`config.mk`:
```
export PLATFORM = asap7
export DESIGN_NAME = pipe_hazard_ctrl_flat
export DESIGN_NICKNAME = d
export VERILOG_FILES = /design/src/rtl/pipe_hazard_ctrl_if.sv /design/src/rtl/pipe_hazard_ctrl.sv /design/src/flat_wrapper.sv
export SDC_FILE = /design/constraint.sdc
export NUM_CORES = 1
export LEC_CHECK = 0
export BUFFER_PORTS_ARGS = -buffer_cell BUFx2_ASAP7_75t_R
export CAP_MARGIN = 5
export CORE_MARGIN = 1
export CORE_UTILIZATION = 53
export CORNER = WC
export DETAILED_ROUTE_END_ITERATION = 8
export GPL_TIMING_DRIVEN = 0
export PLACE_DENSITY = 0.85
export SLEW_MARGIN = 15
export SYNTH_ARGS = -nofsm -noshare
export SYNTH_HDL_FRONTEND = slang
export SYNTH_SLANG_ARGS = --single-unit
```
`constraint.sdc`:
```
# times in ps, capacitances in fF
create_clock -name clk -period 980 [get_ports clk]
set_input_delay 98 -clock clk [delete_from_list [all_inputs] [get_ports clk]]
set_output_delay 98 -clock clk [all_outputs]
set_load 5 [all_outputs]
```
`src/rtl/pipe_hazard_ctrl_if.sv`:
```
// Control bundle between the 5-stage pipeline and its hazard sequencer.
// HAZ_PERF_CNT_EN adds the stall/flush performance counters (and CNT_W).
interface pipe_hazard_ctrl_if #(
  parameter int REG_ADDR_W = 5
`ifdef HAZ_PERF_CNT_EN
  , parameter int CNT_W = 16
`endif
);
  logic [REG_ADDR_W-1:0] id_rs;
  logic [REG_ADDR_W-1:0] id_rt;
  logic [REG_ADDR_W-1:0] ex_rt;
  logic                  id_uses_rt;
  logic                  id_is_md;
  logic                  ex_memread;
  logic                  ex_br_taken;
  logic                  md_done;
  logic                  pc_write;
  logic                  ifid_write;
  logic                  ifid_flush;
  logic                  idex_bubble;
  logic                  md_start;
  logic                  md_timeout;
`ifdef HAZ_PERF_CNT_EN
  logic [CNT_W-1:0]      stall_cnt;
  logic [CNT_W-1:0]      flush_cnt;

  modport master (
    output id_rs, id_rt, ex_rt, id_uses_rt, id_is_md, ex_memread, ex_br_taken, md_done,
    input  pc_write, ifid_write, ifid_flush, idex_bubble, md_start, md_timeout,
           stall_cnt, flush_cnt
  );
  modport slave (
    input  id_rs, id_rt, ex_rt, id_uses_rt, id_is_md, ex_memread, ex_br_taken, md_done,
    output pc_write, ifid_write, ifid_flush, idex_bubble, md_start, md_timeout,
           stall_cnt, flush_cnt
  );
`else
  modport master (
    output id_rs, id_rt, ex_rt, id_uses_rt, id_is_md, ex_memread, ex_br_taken, md_done,
    input  pc_write, ifid_write, ifid_flush, idex_bubble, md_start, md_timeout
  );
  modport slave (
    input  id_rs, id_rt, ex_rt, id_uses_rt, id_is_md, ex_memread, ex_br_taken, md_done,
    output pc_write, ifid_write, ifid_flush, idex_bubble, md_start, md_timeout
  );
`endif
endinterface

```
`src/rtl/pipe_hazard_ctrl.sv`:
```
// Stall/flush sequencer: load-use stall, taken-branch squash, mul/div start/wait/release.
// HAZ_PERF_CNT_EN adds saturating stall/flush cycle counters (width CNT_W).
module pipe_hazard_ctrl #(
  parameter int REG_ADDR_W = 5,
  parameter int MD_TIMEOUT = 64
`ifdef HAZ_PERF_CNT_EN
  , parameter int CNT_W = 16
`endif
) (
  input  logic              clk,
  input  logic              reset,
  pipe_hazard_ctrl_if.slave hz
);
  localparam int WCNT_W = (MD_TIMEOUT > 1) ? $clog2(MD_TIMEOUT) : 1;
  localparam logic [WCNT_W-1:0] WCNT_LAST = WCNT_W'(MD_TIMEOUT - 1);

  typedef enum logic [1:0] {RUN, MD_START, MD_WAIT, MD_RELEASE} state_e;

  state_e              state_q, state_d;
  logic [WCNT_W-1:0]   wcnt_q, wcnt_d;
  logic                md_timeout_q, md_timeout_d;
  logic [REG_ADDR_W-1:0] id_rs, id_rt, ex_rt;
  logic                lu;
  logic                pc_write, ifid_write, ifid_flush, idex_bubble, md_start;

  assign id_rs = hz.id_rs;
  assign id_rt = hz.id_rt;
  assign ex_rt = hz.ex_rt;
  // r0 is hardwired zero, so a load into it never creates a dependency
  assign lu = hz.ex_memread && (ex_rt != '0) &&
              ((ex_rt == id_rs) || (hz.id_uses_rt && (ex_rt == id_rt)));

  always_comb begin
    state_d      = state_q;
    wcnt_d       = wcnt_q;
    md_timeout_d = md_timeout_q;
    pc_write     = 1'b1;
    ifid_write   = 1'b1;
    ifid_flush   = 1'b0;
    idex_bubble  = 1'b0;
    md_start     = 1'b0;
    unique case (state_q)
      RUN: begin
        if (hz.ex_br_taken) begin
          ifid_flush  = 1'b1;
          idex_bubble = 1'b1;
        end else if (lu) begin
          pc_write    = 1'b0;
          ifid_write  = 1'b0;
          idex_bubble = 1'b1;
        end else if (hz.id_is_md) begin
          pc_write    = 1'b0;
          ifid_write  = 1'b0;
          idex_bubble = 1'b1;
          state_d     = MD_START;
        end
      end
      MD_START: begin
        pc_write    = 1'b0;
        ifid_write  = 1'b0;
        idex_bubble = 1'b1;
        md_start    = 1'b1;
        state_d     = MD_WAIT;
      end
      MD_WAIT: begin
        pc_write    = 1'b0;
        ifid_write  = 1'b0;
        idex_bubble = 1'b1;
        wcnt_d      = wcnt_q + WCNT_W'(1);
        if (hz.md_done) begin
          state_d = MD_RELEASE;
          wcnt_d  = '0;
        end else if ((MD_TIMEOUT != 0) && (wcnt_q == WCNT_LAST)) begin
          state_d      = MD_RELEASE;
          wcnt_d       = '0;
          md_timeout_d = 1'b1;
        end
      end
      MD_RELEASE: begin
        // the mul/div instr moves to EX now; id_is_md still high must not relaunch
        wcnt_d  = '0;
        state_d = RUN;
      end
    endcase
    if (reset) begin
      pc_write    = 1'b0;
      ifid_write  = 1'b0;
      ifid_flush  = 1'b1;
      idex_bubble = 1'b1;
      md_start    = 1'b0;
    end
  end

  always_ff @(posedge clk) begin
    if (reset) begin
      state_q      <= RUN;
      wcnt_q       <= '0;
      md_timeout_q <= 1'b0;
    end else begin
      state_q      <= state_d;
      wcnt_q       <= wcnt_d;
      md_timeout_q <= md_timeout_d;
    end
  end

  assign hz.pc_write    = pc_write;
  assign hz.ifid_write  = ifid_write;
  assign hz.ifid_flush  = ifid_flush;
  assign hz.idex_bubble = idex_bubble;
  assign hz.md_start    = md_start;
  assign hz.md_timeout  = md_timeout_q;

`ifdef HAZ_PERF_CNT_EN
  logic [CNT_W-1:0] stall_cnt_q, stall_cnt_d, flush_cnt_q, flush_cnt_d;

  always_comb begin
    stall_cnt_d = stall_cnt_q;
    flush_cnt_d = flush_cnt_q;
    if (!pc_write && (stall_cnt_q != '1)) stall_cnt_d = stall_cnt_q + CNT_W'(1);
    if (ifid_flush && (flush_cnt_q != '1)) flush_cnt_d = flush_cnt_q + CNT_W'(1);
  end

  always_ff @(posedge clk) begin
    if (reset) begin
      stall_cnt_q <= '0;
      flush_cnt_q <= '0;
    end else begin
      stall_cnt_q <= stall_cnt_d;
      flush_cnt_q <= flush_cnt_d;
    end
  end

  assign hz.stall_cnt = stall_cnt_q;
  assign hz.flush_cnt = flush_cnt_q;
`endif
endmodule

```
`src/flat_wrapper.sv`:
```
// flat-port wrapper written by rule: the top's interface ports become plain ports
module pipe_hazard_ctrl_flat 
#(
  parameter int REG_ADDR_W = 5,
  parameter int MD_TIMEOUT = 64

)
  (clk, reset, hz_id_rs, hz_id_rt, hz_ex_rt, hz_id_uses_rt, hz_id_is_md, hz_ex_memread, hz_ex_br_taken, hz_md_done, hz_pc_write, hz_ifid_write, hz_ifid_flush, hz_idex_bubble, hz_md_start, hz_md_timeout);
  pipe_hazard_ctrl_if #(.REG_ADDR_W(REG_ADDR_W)) hz_i ();
  input  logic clk;
  input  logic reset;
  input wire logic [$bits(hz_i.id_rs)-1:0] hz_id_rs;
  input wire logic [$bits(hz_i.id_rt)-1:0] hz_id_rt;
  input wire logic [$bits(hz_i.ex_rt)-1:0] hz_ex_rt;
  input wire logic [$bits(hz_i.id_uses_rt)-1:0] hz_id_uses_rt;
  input wire logic [$bits(hz_i.id_is_md)-1:0] hz_id_is_md;
  input wire logic [$bits(hz_i.ex_memread)-1:0] hz_ex_memread;
  input wire logic [$bits(hz_i.ex_br_taken)-1:0] hz_ex_br_taken;
  input wire logic [$bits(hz_i.md_done)-1:0] hz_md_done;
  output wire logic [$bits(hz_i.pc_write)-1:0] hz_pc_write;
  output wire logic [$bits(hz_i.ifid_write)-1:0] hz_ifid_write;
  output wire logic [$bits(hz_i.ifid_flush)-1:0] hz_ifid_flush;
  output wire logic [$bits(hz_i.idex_bubble)-1:0] hz_idex_bubble;
  output wire logic [$bits(hz_i.md_start)-1:0] hz_md_start;
  output wire logic [$bits(hz_i.md_timeout)-1:0] hz_md_timeout;
  assign hz_i.id_rs = hz_id_rs;
  assign hz_i.id_rt = hz_id_rt;
  assign hz_i.ex_rt = hz_ex_rt;
  assign hz_i.id_uses_rt = hz_id_uses_rt;
  assign hz_i.id_is_md = hz_id_is_md;
  assign hz_i.ex_memread = hz_ex_memread;
  assign hz_i.ex_br_taken = hz_ex_br_taken;
  assign hz_i.md_done = hz_md_done;
  assign hz_pc_write = hz_i.pc_write;
  assign hz_ifid_write = hz_i.ifid_write;
  assign hz_ifid_flush = hz_i.ifid_flush;
  assign hz_idex_bubble = hz_i.idex_bubble;
  assign hz_md_start = hz_i.md_start;
  assign hz_md_timeout = hz_i.md_timeout;
  pipe_hazard_ctrl #(.REG_ADDR_W(REG_ADDR_W), .MD_TIMEOUT(MD_TIMEOUT)) u_core (.clk(clk), .reset(reset), .hz(hz_i));
endmodule
```
==> results of run 1 <==
-- power by group --
| group | leakage (uW) | internal [uW] | switching, uW | total, uW |
|---|---|---|---|---|
| registers | 0.0230 | 9.27 | 0.648 | 9.94 |
| clock network | 0.00377 | 3.20 | 3.00 | 6.21 |
| logic | 0.123 | 5.48 | 4.98 | 10.6 |
-- worst max-delay path: stages (launching register included) --
cell and delay, ps:
DFFHQNx1_ASAP7_75t_R 102, BUFx2_ASAP7_75t_R 65, INVx1_ASAP7_75t_R 26, OR5x1_ASAP7_75t_R 72, OAI21x1_ASAP7_75t_R 28, AOI21x1_ASAP7_75t_R 16
BUFx2_ASAP7_75t_R 43
-- cell usage after synthesis (2+ instances only) --
master	number
AND3x1_ASAP7_75t_R	3
BUFx2_ASAP7_75t_R	2
AND2x2_ASAP7_75t_R	5
XNOR2x2_ASAP7_75t_R	10
XOR2x2_ASAP7_75t_R	2
AND3x2_ASAP7_75t_R	2
OR4x1_ASAP7_75t_R	3
NAND2x1_ASAP7_75t_R	4
OR3x1_ASAP7_75t_R	4
OA21x2_ASAP7_75t_R	3
DFFHQNx1_ASAP7_75t_R	9
AOI21x1_ASAP7_75t_R	3
OAI21x1_ASAP7_75t_R	3
AND4x1_ASAP7_75t_R	2
AO21x1_ASAP7_75t_R	2
OR2x2_ASAP7_75t_R	2
INVx1_ASAP7_75t_R	9
-- through the flow --
step                worst slack [ps]  area [sq um]  hold WS [ps]
floorplan                        556          9.75          75.1
global placement                 510          12.6          78.9
detailed placement               508          12.6          79.1
CTS                              471          12.9          65.4
global route                     456          12.9          67.0
finish                           470          12.9          65.6
-- area by class of cell --
type / instances / area, sq um
plain buffers: 2 / 0.146
clock buffers: 4 / 0.292
repair buffers: 27 / 1.97
inverters: 9 / 0.394
multi-input cells: 57 / 6.59
flip-flops and latches: 9 / 2.62
well taps: 30 / 0.875
fillers: 108 / 4.17
-- worst max-delay path by stage --
stage                       from              to  slack, ps  depth (start not counted)
2_1_floorplan        hz_ex_rt[2]     hz_pc_write        556                          5
3_3_place_gp         hz_ex_rt[2]     hz_pc_write        510                          7
3_5_place_dp         hz_ex_rt[2]     hz_pc_write        508                          7
4_1_cts        u_core.state_q[1]  hz_idex_bubble        471                          6
5_1_grt        u_core.state_q[1]  hz_idex_bubble        456                          6
6_report       u_core.state_q[1]  hz_idex_bubble        470                          6
-- kinds of logic after synthesis --
kind of cell	Yosys count
AO/OA/AOI/OAI	14
XOR/XNOR	12
buffers and inverters	11
AND/OR/NAND/NOR	31
flip-flops	9
-- layer usage --
layer | vias to the layer above | track usage, %
M7 | - | 0
M6 | 0 | 0
M5 | 0 | 3.69
M4 | 18 | 3.51
M3 | 43 | 11.7
M2 | 410 | 14.2
M1 | 328 | -
-- registers in the layout, summed over array words and instances, names as in the netlist --
register              count
u_core.wcnt_q             6
u_core.hz.md_timeout      1
u_core.state_q            2
==> results.txt, run 1 <==
----------------------------------------------------
[Status]
  Result of the run ... finished, final reports clean

[Timing]
  Clock Skews ... between 3 and 4 ps
  Slew at the pin with the worst max-slew slack ... 86.3 ps
  Crit share post-route ... about 52%
  Highest attainable clock frequency ... 1960 MHz
  Worst relative slew slack ... around 73%
  Number of slew-limit violations in the final report ... 0
  Final hold violations ... 0
  TNS Setup ... 0 ps
  Setup repair after global routing missed its margin ... false
  Final Critical Period ... approximately 510 ps
  Final setup vio count ... 0

[Finish]
  Commonest non-fill, non-tap cell in the layout ... BUFx2_ASAP7_75t_R
  Top library cells by usage in the layout, fill and taps aside ... 33 x BUFx2_ASAP7_75t_R, 10 x XNOR2x2_ASAP7_75t_R, 9 x INVx1_ASAP7_75t_R, 9 x DFFHQNx1_ASAP7_75t_R, 5 x AND2x2_ASAP7_75t_R
  Fraction of the core area covered by cells at the end of the flow ... about three quarters
  Final net count ... 131
  Area added between synthesis and finish ... 32.1%
  Post-layout instance count excluding filler cells ... 138
  Fraction of layout instances using a drive strength above 1 ... a little under three fifths
  Diodes inserted ... 0

[Clocking]
  Clock-pin slew on the worst setup and hold paths ... 27 ps
  Clock buffer count from CTS ... 3
  Number of buffers added for setup after CTS ... 0
  CTS tree ... done
  Maximum number of buffers from clock root to sink ... 2
  Insertion delay to the later sink of the worst-skew pair ... between 50 and 60 ps
  Number of buffers inserted by hold repair at cts ... 0
  Number of sinks handled by clock tree synthesis ... 9
  Cells resized by post-CTS repair ... 0
  Clk root buf ... BUFx2_ASAP7_75t_R
  H-tree depth ... 1

[Route]
  Aggregate routed wire length ... 189 um
  Average wire length per cell after detail routing ... between 1 and 1.5 um
  Antenna Nets Post-Route ... 0
  Uppermost metal layer occupied by signal nets ... M5
  Detailed Routing Iterations Pass 1 ... 2
  M2 Routed Length ... around 75 um
  Wire length on M4 ... approximately 14 um
  Avg Vias per Cell ... ~5.8
  Final routed DRC violation total ... 0
  Vias after detailed routing ... between 700 and 800
  Initial DRC count ... 16
  DR WL M3 ... 85 um

[Floorplanning]
  Die Y ... 6.29 um
  Core area ... between 15 and 20 sq um
  Die ar. ... ~40 sq um
  Initial core utilization ... between 50% and 60%
  Number of core rows ... 15
  Boundary Pins ... 28
  Die Wd ... about 6.3 um

[Synth]
  Sequential fraction of the synthesis area ... a little over a quarter
  Area fraction in compound gates after synthesis ... 17.2%
  Post-synth net total ... between 90 and 100
  Biggest area consumer among synthesized cells ... DFFHQNx1_ASAP7_75t_R
  Largest family of logic cells by synthesized area ... simple AND/OR/NAND/NOR gates
  Fraction of the mapped netlist area in simple logic gates ... a little under a third
  FFs w/ async S/R, synth ... 0%
  Yosys Warn Count ... 1
  Area share of the largest cell type after synthesis ... 26.9%
  Top cells by area, synth ... DFFHQNx1_ASAP7_75t_R 27%, XNOR2x2_ASAP7_75t_R 16%, AND2x2_ASAP7_75t_R 4.5%
  Adder and majority gate portion of the synthesized area ... 0%
  Xor and xnor fraction of the mapped netlist area ... 19.7%
  Post-Synthesis Cells ... 77
  Post-synthesis instance area ... ~9.8 sq um
  Flop and latch count out of synthesis ... 9
  Leading register cell type out of synthesis ... DFFHQNx1_ASAP7_75t_R
  Per-instance average area after synthesis ... 0.127 sq um
  Synth unique cells ... 26

[GRT]
  First-pass GRT wire length ... around 340 um
  Global-route usage over all layers ... around 6.7%
  Total grt overflow ... 0
  Number of global-route vias before repair ... approximately 820
  Maximum number of pins on one net before global-route repair ... 11

[Placement]
  Cell count after placement ... approximately 130
  Final weighted congestion of routability-driven global placement ... ~0.49
  Detailed placement HPWL ... ~160 um
  Number of buffer cells added on primary ports ... 27

[Min path]
  Cells on Worst Hold Path ... 2
  Kind of path behind the tightest hold check ... in2reg
  Worst hold start ... reset
  Capture endpoint of the worst hold path ... u_core.hz.md_timeout

[Setup path]
  Maximum net fanout on the critical path ... 10
  Kind of critical path ... reg2out
  Required time of the critical path ... a little under 900 ps
  Critical path capture point type ... primary output
  Reg-to-reg setup timing slack ... about 630 ps
  Launch instance of the worst register-to-register path ... u_core.wcnt_q[0]
  Endpoint of the worst register-to-register path ... u_core.wcnt_q[4]
  Startpoint class of the critical path ... flop
  Reg2reg path depth ... 4
  CP Data Arrival Time ... 412 ps

[Job]
  Maximum capacitance violations ... 0

[Power and ir drop]
  Total leakage power ... between 0.1 and 0.15 uW
  Overall power of the completed layout ... around 27 uW
  Peak VDD IR ... ~0.81 mV
  Total power divided by cell area ... approximately 2100 nW/um^2

----------------------------------------------------
No activity file was read; power rests on OpenSTA's default activity.
==> run 2, diff against run 1 <==
- CORE_UTILIZATION: 53 -> 44
- PLACE_DENSITY: 0.85 -> 0.75
- clock period: 980 -> 420 ps (I/O delays scaled with it)
==> results.txt, run 2 (synthesis results as in run 1) <==
----------------------------------------------------
[Status]
  Result of the run ... finished, final reports clean (unchanged)

[Placement]
  Number of buffer cells added on primary ports ... 27 (unchanged)
  Setup slack after placement ... 37.6 ps (was 508 ps)
  Cell count after placement ... 138 (was 134)
  Placed Instance Area ... 12.7 sq um (was 12.6 sq um)
  Detailed placement HPWL ... 154 um (was 162 um)
  Final weighted congestion of routability-driven global placement ... 0.493 (was 0.488)

[Route]
  Antenna Nets Post-Route ... 0 (unchanged)
  Initial DRC count ... 18 (was 16)
  Aggregate routed wire length ... 190 um (was 189 um)
  Vias after detailed routing ... 815 (was 799)
  M2 Routed Length ... 66 um (was 75 um)
  Final routed DRC violation total ... 0 (unchanged)
  Detailed Routing Iterations Pass 1 ... 2 (unchanged)
  Wire length on M4 ... 15 um (was 14 um)
  Average wire length per cell after detail routing ... 1.26 um (was 1.37 um)
  DR WL M3 ... 92 um (was 85 um)
  Uppermost metal layer occupied by signal nets ... M5 (unchanged)
  Avg Vias per Cell ... 5.40 (was 5.79)

[Clocking]
  Clock-pin slew on the worst setup and hold paths ... 27 ps (about the same)
  Number of sinks handled by clock tree synthesis ... 9 (unchanged)
  Clk root buf ... BUFx2_ASAP7_75t_R (unchanged)
  H-tree depth ... 1 (unchanged)
  Insertion delay to the later sink of the worst-skew pair ... 57 ps (was 58 ps)
  Clock buffer count from CTS ... 3 (unchanged)
  CTS tree ... done (unchanged)
  Number of buffers inserted by hold repair at cts ... 0 (unchanged)
  Maximum number of buffers from clock root to sink ... 2 (unchanged)

[Timing]
  Final hold violations ... 0 (unchanged)
  Clock Skews ... 3.51 ps (was 3.59 ps)
  Highest attainable clock frequency ... between 2000 and 2500 MHz
  Crit share post-route ... a little over nine tenths
  Worst relative slew slack ... 77.0% (was 73.0%)
  Slew at the pin with the worst max-slew slack ... 73.6 ps (was 86.3 ps)
  Setup repair after global routing missed its margin ... true (was false)
  Number of slew-limit violations in the final report ... 0 (unchanged)
  Final setup vio count ... 0 (unchanged)
  Final Critical Period ... about 410 ps
  Final setup margin ... 13.4 ps (was 470 ps)

[Setup path]
  Delay contributed by the slowest stage of the critical path ... 98 ps (was 102 ps)
  Critical path capture point type ... primary output (unchanged)
  CP Data Arrival Time ... 365 ps (was 412 ps)
  Launch instance of the worst register-to-register path ... u_core.state_q[1] (was u_core.wcnt_q[0])
  Startpoint class of the critical path ... flop (unchanged)
  Cell with the biggest individual delay on the critical path ... DFFHQNx1_ASAP7_75t_R (unchanged)
  Capturing instance or port of the critical path ... hz_idex_bubble (unchanged)
  Required time of the critical path ... 378 ps (was 882 ps)
  Cells traversed along the worst timing path ... BUFx6f > INVx1 > OR5x1 > OAI21x1 > AOI21x1 > BUFx3 (was BUFx2 > INVx1 > OR5x1 > OAI21x1 > AOI21x1 > BUFx2)
  Maximum net fanout on the critical path ... 6 (was 10)
  Endpoint of the worst register-to-register path ... u_core.wcnt_q[4] (unchanged)
  Launch point of the critical path ... u_core.state_q[1] (unchanged)
  Reg-to-reg setup timing slack ... 52 ps (was 634 ps)
  Reg2reg path depth ... 5 (was 4)
  Kind of critical path ... reg2out (unchanged)

[Floorplanning]
  Boundary Pins ... 28 (unchanged)
  Die Wd ... 6.71 um (was 6.29 um)
  Number of core rows ... 17 (was 15)
  Core area ... 21.3 sq um (was 17.1 sq um)
  Die ar. ... 45.0 sq um (was 39.6 sq um)
  Die Y ... 6.71 um (was 6.29 um)
  Initial core utilization ... 45.8% (was 57.2%)

[Finish]
  Area of combinational cells with multiple inputs ... 6.59 sq um (unchanged)
  Area added between synthesis and finish ... 41.3% (was 32.1%)
  Sequential cell area ... 2.62 sq um (unchanged)
  Fraction of layout instances using a drive strength above 1 ... 59.8% (was 56.5%)
  Area of all placed cells without fillers ... 13.8 sq um (was 12.9 sq um)
  Count of fill cells added during filler insertion ... 121 (was 108)
  Number of flip-flops under the largest register name ... 6 (unchanged)
  Top library cells by usage in the layout, fill and taps aside ... 38 x BUFx2_ASAP7_75t_R, 10 x XNOR2x2_ASAP7_75t_R, 9 x INVx1_ASAP7_75t_R, 9 x DFFHQNx1_ASAP7_75t_R, 5 x AND2x2_ASAP7_75t_R (was 33 x BUFx2_ASAP7_75t_R, 10 x XNOR2x2_ASAP7_75t_R, 9 x INVx1_ASAP7_75t_R, 9 x DFFHQNx1_ASAP7_75t_R, 5 x AND2x2_ASAP7_75t_R)
  Post-layout instance count excluding filler cells ... 151 (was 138)
  Commonest non-fill, non-tap cell in the layout ... BUFx2_ASAP7_75t_R (unchanged)
  Fraction of the core area covered by cells at the end of the flow ... 64.6% (was 75.6%)
  Diodes inserted ... 0 (unchanged)
  Final net count ... 140 (was 131)
  Register containing the most flip-flops in the final layout ... u_core.wcnt_q (unchanged)

[GRT]
  Total grt overflow ... 0 (unchanged)
  Number of global-route vias before repair ... 844 (was 821)
  Global-route usage over all layers ... 5.91% (was 6.72%)
  First-pass GRT wire length ... 328 um (was 344 um)
  Maximum number of pins on one net before global-route repair ... 11 (unchanged)

[Job]
  Maximum capacitance violations ... 0 (unchanged)

[Min path]
  Kind of path behind the tightest hold check ... in2reg (unchanged)
  Cells on Worst Hold Path ... 2 (unchanged)

[Power and ir drop]
  Total leakage power ... 0.165 uW (was 0.150 uW)
  Peak VDD IR ... 1.96 mV (was 0.806 mV)
  Total power divided by cell area ... 4800 nW/um^2 (was 2070 nW/um^2)

----------------------------------------------------
[run 2: cell types whose count changed in the layout (fill, tap and decap cells not counted), sizes merged]
| cell | delta |
|---|---|
| BUF | +9 |
[run 2: how the worst min path moves through the flow]
stage,startpoint,end,slack [ps]
3_5_place_dp,reset,u_core.hz.md_timeout,75
2_1_floorplan,reset,u_core.hz.md_timeout,33
6_report,reset,u_core.hz.md_timeout,11
5_1_grt,reset,u_core.hz.md_timeout,9
4_1_cts,reset,u_core.hz.md_timeout,9
3_3_place_gp,reset,u_core.hz.md_timeout,74
[run 2: area by class of cell]
type	count	area share, %
inverters	9	2.86
multi-input cells	57	47.8
repair buffers	36	19.4
plain buffers	2	1.59
clock buffers	4	2.12
flip-flops and latches	9	19.0
well taps	34	7.20
[run 2: routing by layer]
layer | track usage [%] | vias up
M1 | - | 346
M2 | 10.9 | 411
M3 | 11.5 | 42
M4 | 2.24 | 16
M5 | 4.58 | 0
M6 | 0 | 0
M7 | 0 | -
[run 2: power breakdown]
group | leakage, uW | total [uW] | internal, uW | switching [uW]
sequential | 0.0230 | 22.8 | 21.6 | 1.18
combinational | 0.138 | 29.1 | 16.1 | 12.9
clock | 0.00377 | 14.2 | 7.48 | 6.73
total | 0.165 | 66.2 | 45.2 | 20.8
[run 2: worst max-delay path, delay by kind of cell, from the launching register on]
kind / cells / cell delay [ps]
flops: 1 / 98
simple gates: 1 / 70
compound gates: 2 / 45
buf+inv: 3 / 94
[run 2: stage by stage]
stage                     total power (uW)  TNS [ps]  hold slack (ps)
after floorplan                       41.8         0             33.3
after global placement                48.2         0             74.0
after detailed placement              48.3         0             75.0
after CTS                             64.1         0             9.01
after global routing                  68.7    -0.593             8.55
final                                 66.2         0             10.8
[run 2: timing repair]
action                     4_1_cts  5_1_grt
resized for setup                2        2
setup buffers                    4        5
setup endpoints to repair        2        2
==> run 3, diff against run 2 <==
- CELL_PAD_IN_SITES_DETAIL_PLACEMENT: not set -> 2
- CELL_PAD_IN_SITES_GLOBAL_PLACEMENT: not set -> 2
- CORE_UTILIZATION: 44 -> 27
- GPL_TIMING_DRIVEN: 0 -> not set
- PLACE_DENSITY: 0.75 -> 0.76
==> results.txt, run 3 (synthesis results as in run 1) <==
----------------------------------------------------
[Min path]
  Kind of path behind the tightest hold check ... in2reg (unchanged)
  Worst hold start ... reset (unchanged)

[Clocking]
  Clock-pin slew on the worst setup and hold paths ... 27 ps (about the same)
  Clock buffer count from CTS ... 3 (unchanged)
  Maximum number of buffers from clock root to sink ... 2 (unchanged)
  Cells resized by post-CTS repair ... 0 (was 2)
  Insertion delay to the later sink of the worst-skew pair ... 57 ps (about the same)
  H-tree depth ... 1 (unchanged)
  Clk root buf ... BUFx2_ASAP7_75t_R (unchanged)
  CTS tree ... done (unchanged)
  Number of sinks handled by clock tree synthesis ... 9 (unchanged)
  Number of buffers added for setup after CTS ... 5 (was 4)
  Number of buffers inserted by hold repair at cts ... 0 (unchanged)

[Timing]
  WHS ... 10.9 ps (was 10.8 ps)
  Final hold violations ... 0 (unchanged)
  TNS Setup ... 0 ps (unchanged)
  Final setup margin ... 19.0 ps (was 13.4 ps)
  Crit share post-route ... 95.5% (was 96.8%)
  Setup repair after global routing missed its margin ... false (was true)
  Final setup vio count ... 0 (unchanged)
  Worst relative slew slack ... 75.0% (was 77.0%)
  Final Critical Period ... 401 ps (was 407 ps)
  Slew at the pin with the worst max-slew slack ... 80.0 ps (was 73.6 ps)
  Highest attainable clock frequency ... 2490 MHz (was 2460 MHz)
  Clock Skews ... 3.14 ps (was 3.51 ps)
  Number of slew-limit violations in the final report ... 0 (unchanged)

[Floorplanning]
  Initial core utilization ... 29.0% (was 45.8%)
  Core area ... 33.7 sq um (was 21.3 sq um)
  Boundary Pins ... 28 (unchanged)
  Number of core rows ... 21 (was 17)
  Die Y ... 8.01 um (was 6.71 um)
  Die Wd ... 8.01 um (was 6.71 um)
  Die ar. ... 64.2 sq um (was 45.0 sq um)

[Setup path]
  Launch point of the critical path ... u_core.state_q[0] (was u_core.state_q[1])
  Required time of the critical path ... 378 ps (about the same)
  Delay contributed by the slowest stage of the critical path ... 98 ps (about the same)
  CP Data Arrival Time ... 359 ps (was 365 ps)
  Cells traversed along the worst timing path ... INVx1 > OR5x1 > OAI21x1 > AOI21x1 > BUFx2 (was BUFx6f > INVx1 > OR5x1 > OAI21x1 > AOI21x1 > BUFx3)
  Reg-to-reg setup timing slack ... 51 ps (was 52 ps)
  Launch instance of the worst register-to-register path ... u_core.state_q[1] (unchanged)
  Maximum net fanout on the critical path ... 4 (was 6)
  Cell with the biggest individual delay on the critical path ... DFFHQNx1_ASAP7_75t_R (unchanged)
  Startpoint class of the critical path ... flop (unchanged)
  Critical path capture point type ... primary output (unchanged)
  Kind of critical path ... reg2out (unchanged)

[Route]
  Initial DRC count ... 7 (was 18)
  Vias after detailed routing ... 824 (was 815)
  Average wire length per cell after detail routing ... 1.46 um (was 1.26 um)
  Detailed Routing Iterations Pass 1 ... 2 (unchanged)
  Final routed DRC violation total ... 0 (unchanged)
  Antenna Nets Post-Route ... 0 (unchanged)
  Aggregate routed wire length ... 227 um (was 190 um)
  Avg Vias per Cell ... 5.32 (was 5.40)

[Finish]
  Fraction of the core area covered by cells at the end of the flow ... 40.4% (was 64.6%)
  Diodes inserted ... 0 (unchanged)
  Commonest non-fill, non-tap cell in the layout ... BUFx2_ASAP7_75t_R (unchanged)
  Fraction of layout instances using a drive strength above 1 ... 58.4% (was 59.8%)
  Number of flip-flops under the largest register name ... 6 (unchanged)
  Top library cells by usage in the layout, fill and taps aside ... 38 x BUFx2_ASAP7_75t_R, 10 x XNOR2x2_ASAP7_75t_R, 9 x INVx1_ASAP7_75t_R, 9 x DFFHQNx1_ASAP7_75t_R, 5 x AND2x2_ASAP7_75t_R (unchanged)
  Final net count ... 136 (was 140)
  Register containing the most flip-flops in the final layout ... u_core.wcnt_q (unchanged)
  Count of fill cells added during filler insertion ... 233 (was 121)
  Area added between synthesis and finish ... 39.5% (was 41.3%)
  Sequential cell area ... 2.62 sq um (unchanged)
  Area of combinational cells with multiple inputs ... 6.59 sq um (unchanged)

[Placement]
  Final weighted congestion of routability-driven global placement ... 0.488 (was 0.493)
  Number of buffer cells added on primary ports ... 27 (unchanged)
  Setup slack after placement ... 57.5 ps (was 37.6 ps)
  Detailed placement HPWL ... 198 um (was 154 um)

[GRT]
  Total grt overflow ... 0 (unchanged)
  Maximum number of pins on one net before global-route repair ... 8 (was 11)
  Number of global-route vias before repair ... 891 (was 844)
  Global-route usage over all layers ... 4.57% (was 5.91%)
  First-pass GRT wire length ... 376 um (was 328 um)

[Status]
  Result of the run ... finished, final reports clean (unchanged)

[Power and ir drop]
  Total power divided by cell area ... 4710 nW/um^2 (was 4800 nW/um^2)
  Peak VDD IR ... 0.852 mV (was 1.96 mV)
  Total leakage power ... 0.156 uW (was 0.165 uW)

[Job]
  Maximum capacitance violations ... 0 (unchanged)

----------------------------------------------------
run 3: stage by stage:
stage	power [uW]	instances	area, sq um
finish	64.1	155	13.6
global placement	48.5	146	12.9
CTS	64.6	155	13.6
floorplan	41.8	77	9.75
global route	66.5	155	13.6
detailed placement	48.7	146	12.9
run 3: routing by layer:
| layer | global-route usage, % | part of all wire, % | wire, um |
|---|---|---|---|
| M7 | 0 | 0 | 0 |
| M5 | 2.96 | 9.3 | 21 |
| M4 | 2.07 | 5.7 | 13 |
| M6 | 0 | 0 | 0 |
| M3 | 9.26 | 46 | 104 |
| M2 | 8.17 | 38 | 87 |
run 3: final timing paths:
kind / to / cells past startpoint
worst max register to register: u_core.wcnt_q[4] / 5
worst max-delay path: hz_idex_bubble / 5
worst min-delay path: u_core.hz.md_timeout / 2
worst min register to register: u_core.hz.md_timeout / 1
run 3: layout make-up:
type | instances | share of cell area (%)
Multi-Input combinational cell | 57 | 48.4
Clock buffer | 4 | 2.14
Sequential cell | 9 | 19.3
Inverter | 9 | 2.89
Timing Repair Buffer | 34 | 18.2
Tap cell | 42 | 9.00
run 3: power breakdown:
part	internal, uW	switching (uW)	leakage [uW]
registers	21.6	1.28	0.0230
logic	14.1	12.5	0.129
clock network	7.48	6.91	0.00377
run 3: critical path: cells and delay by family, from the launching register on:
family / cells / cell delay [ps]
and+or+nand+nor: 1 / 81
buffers and inverters: 2 / 78
AOI/OAI and AO/OA: 2 / 45
DFF: 1 / 98
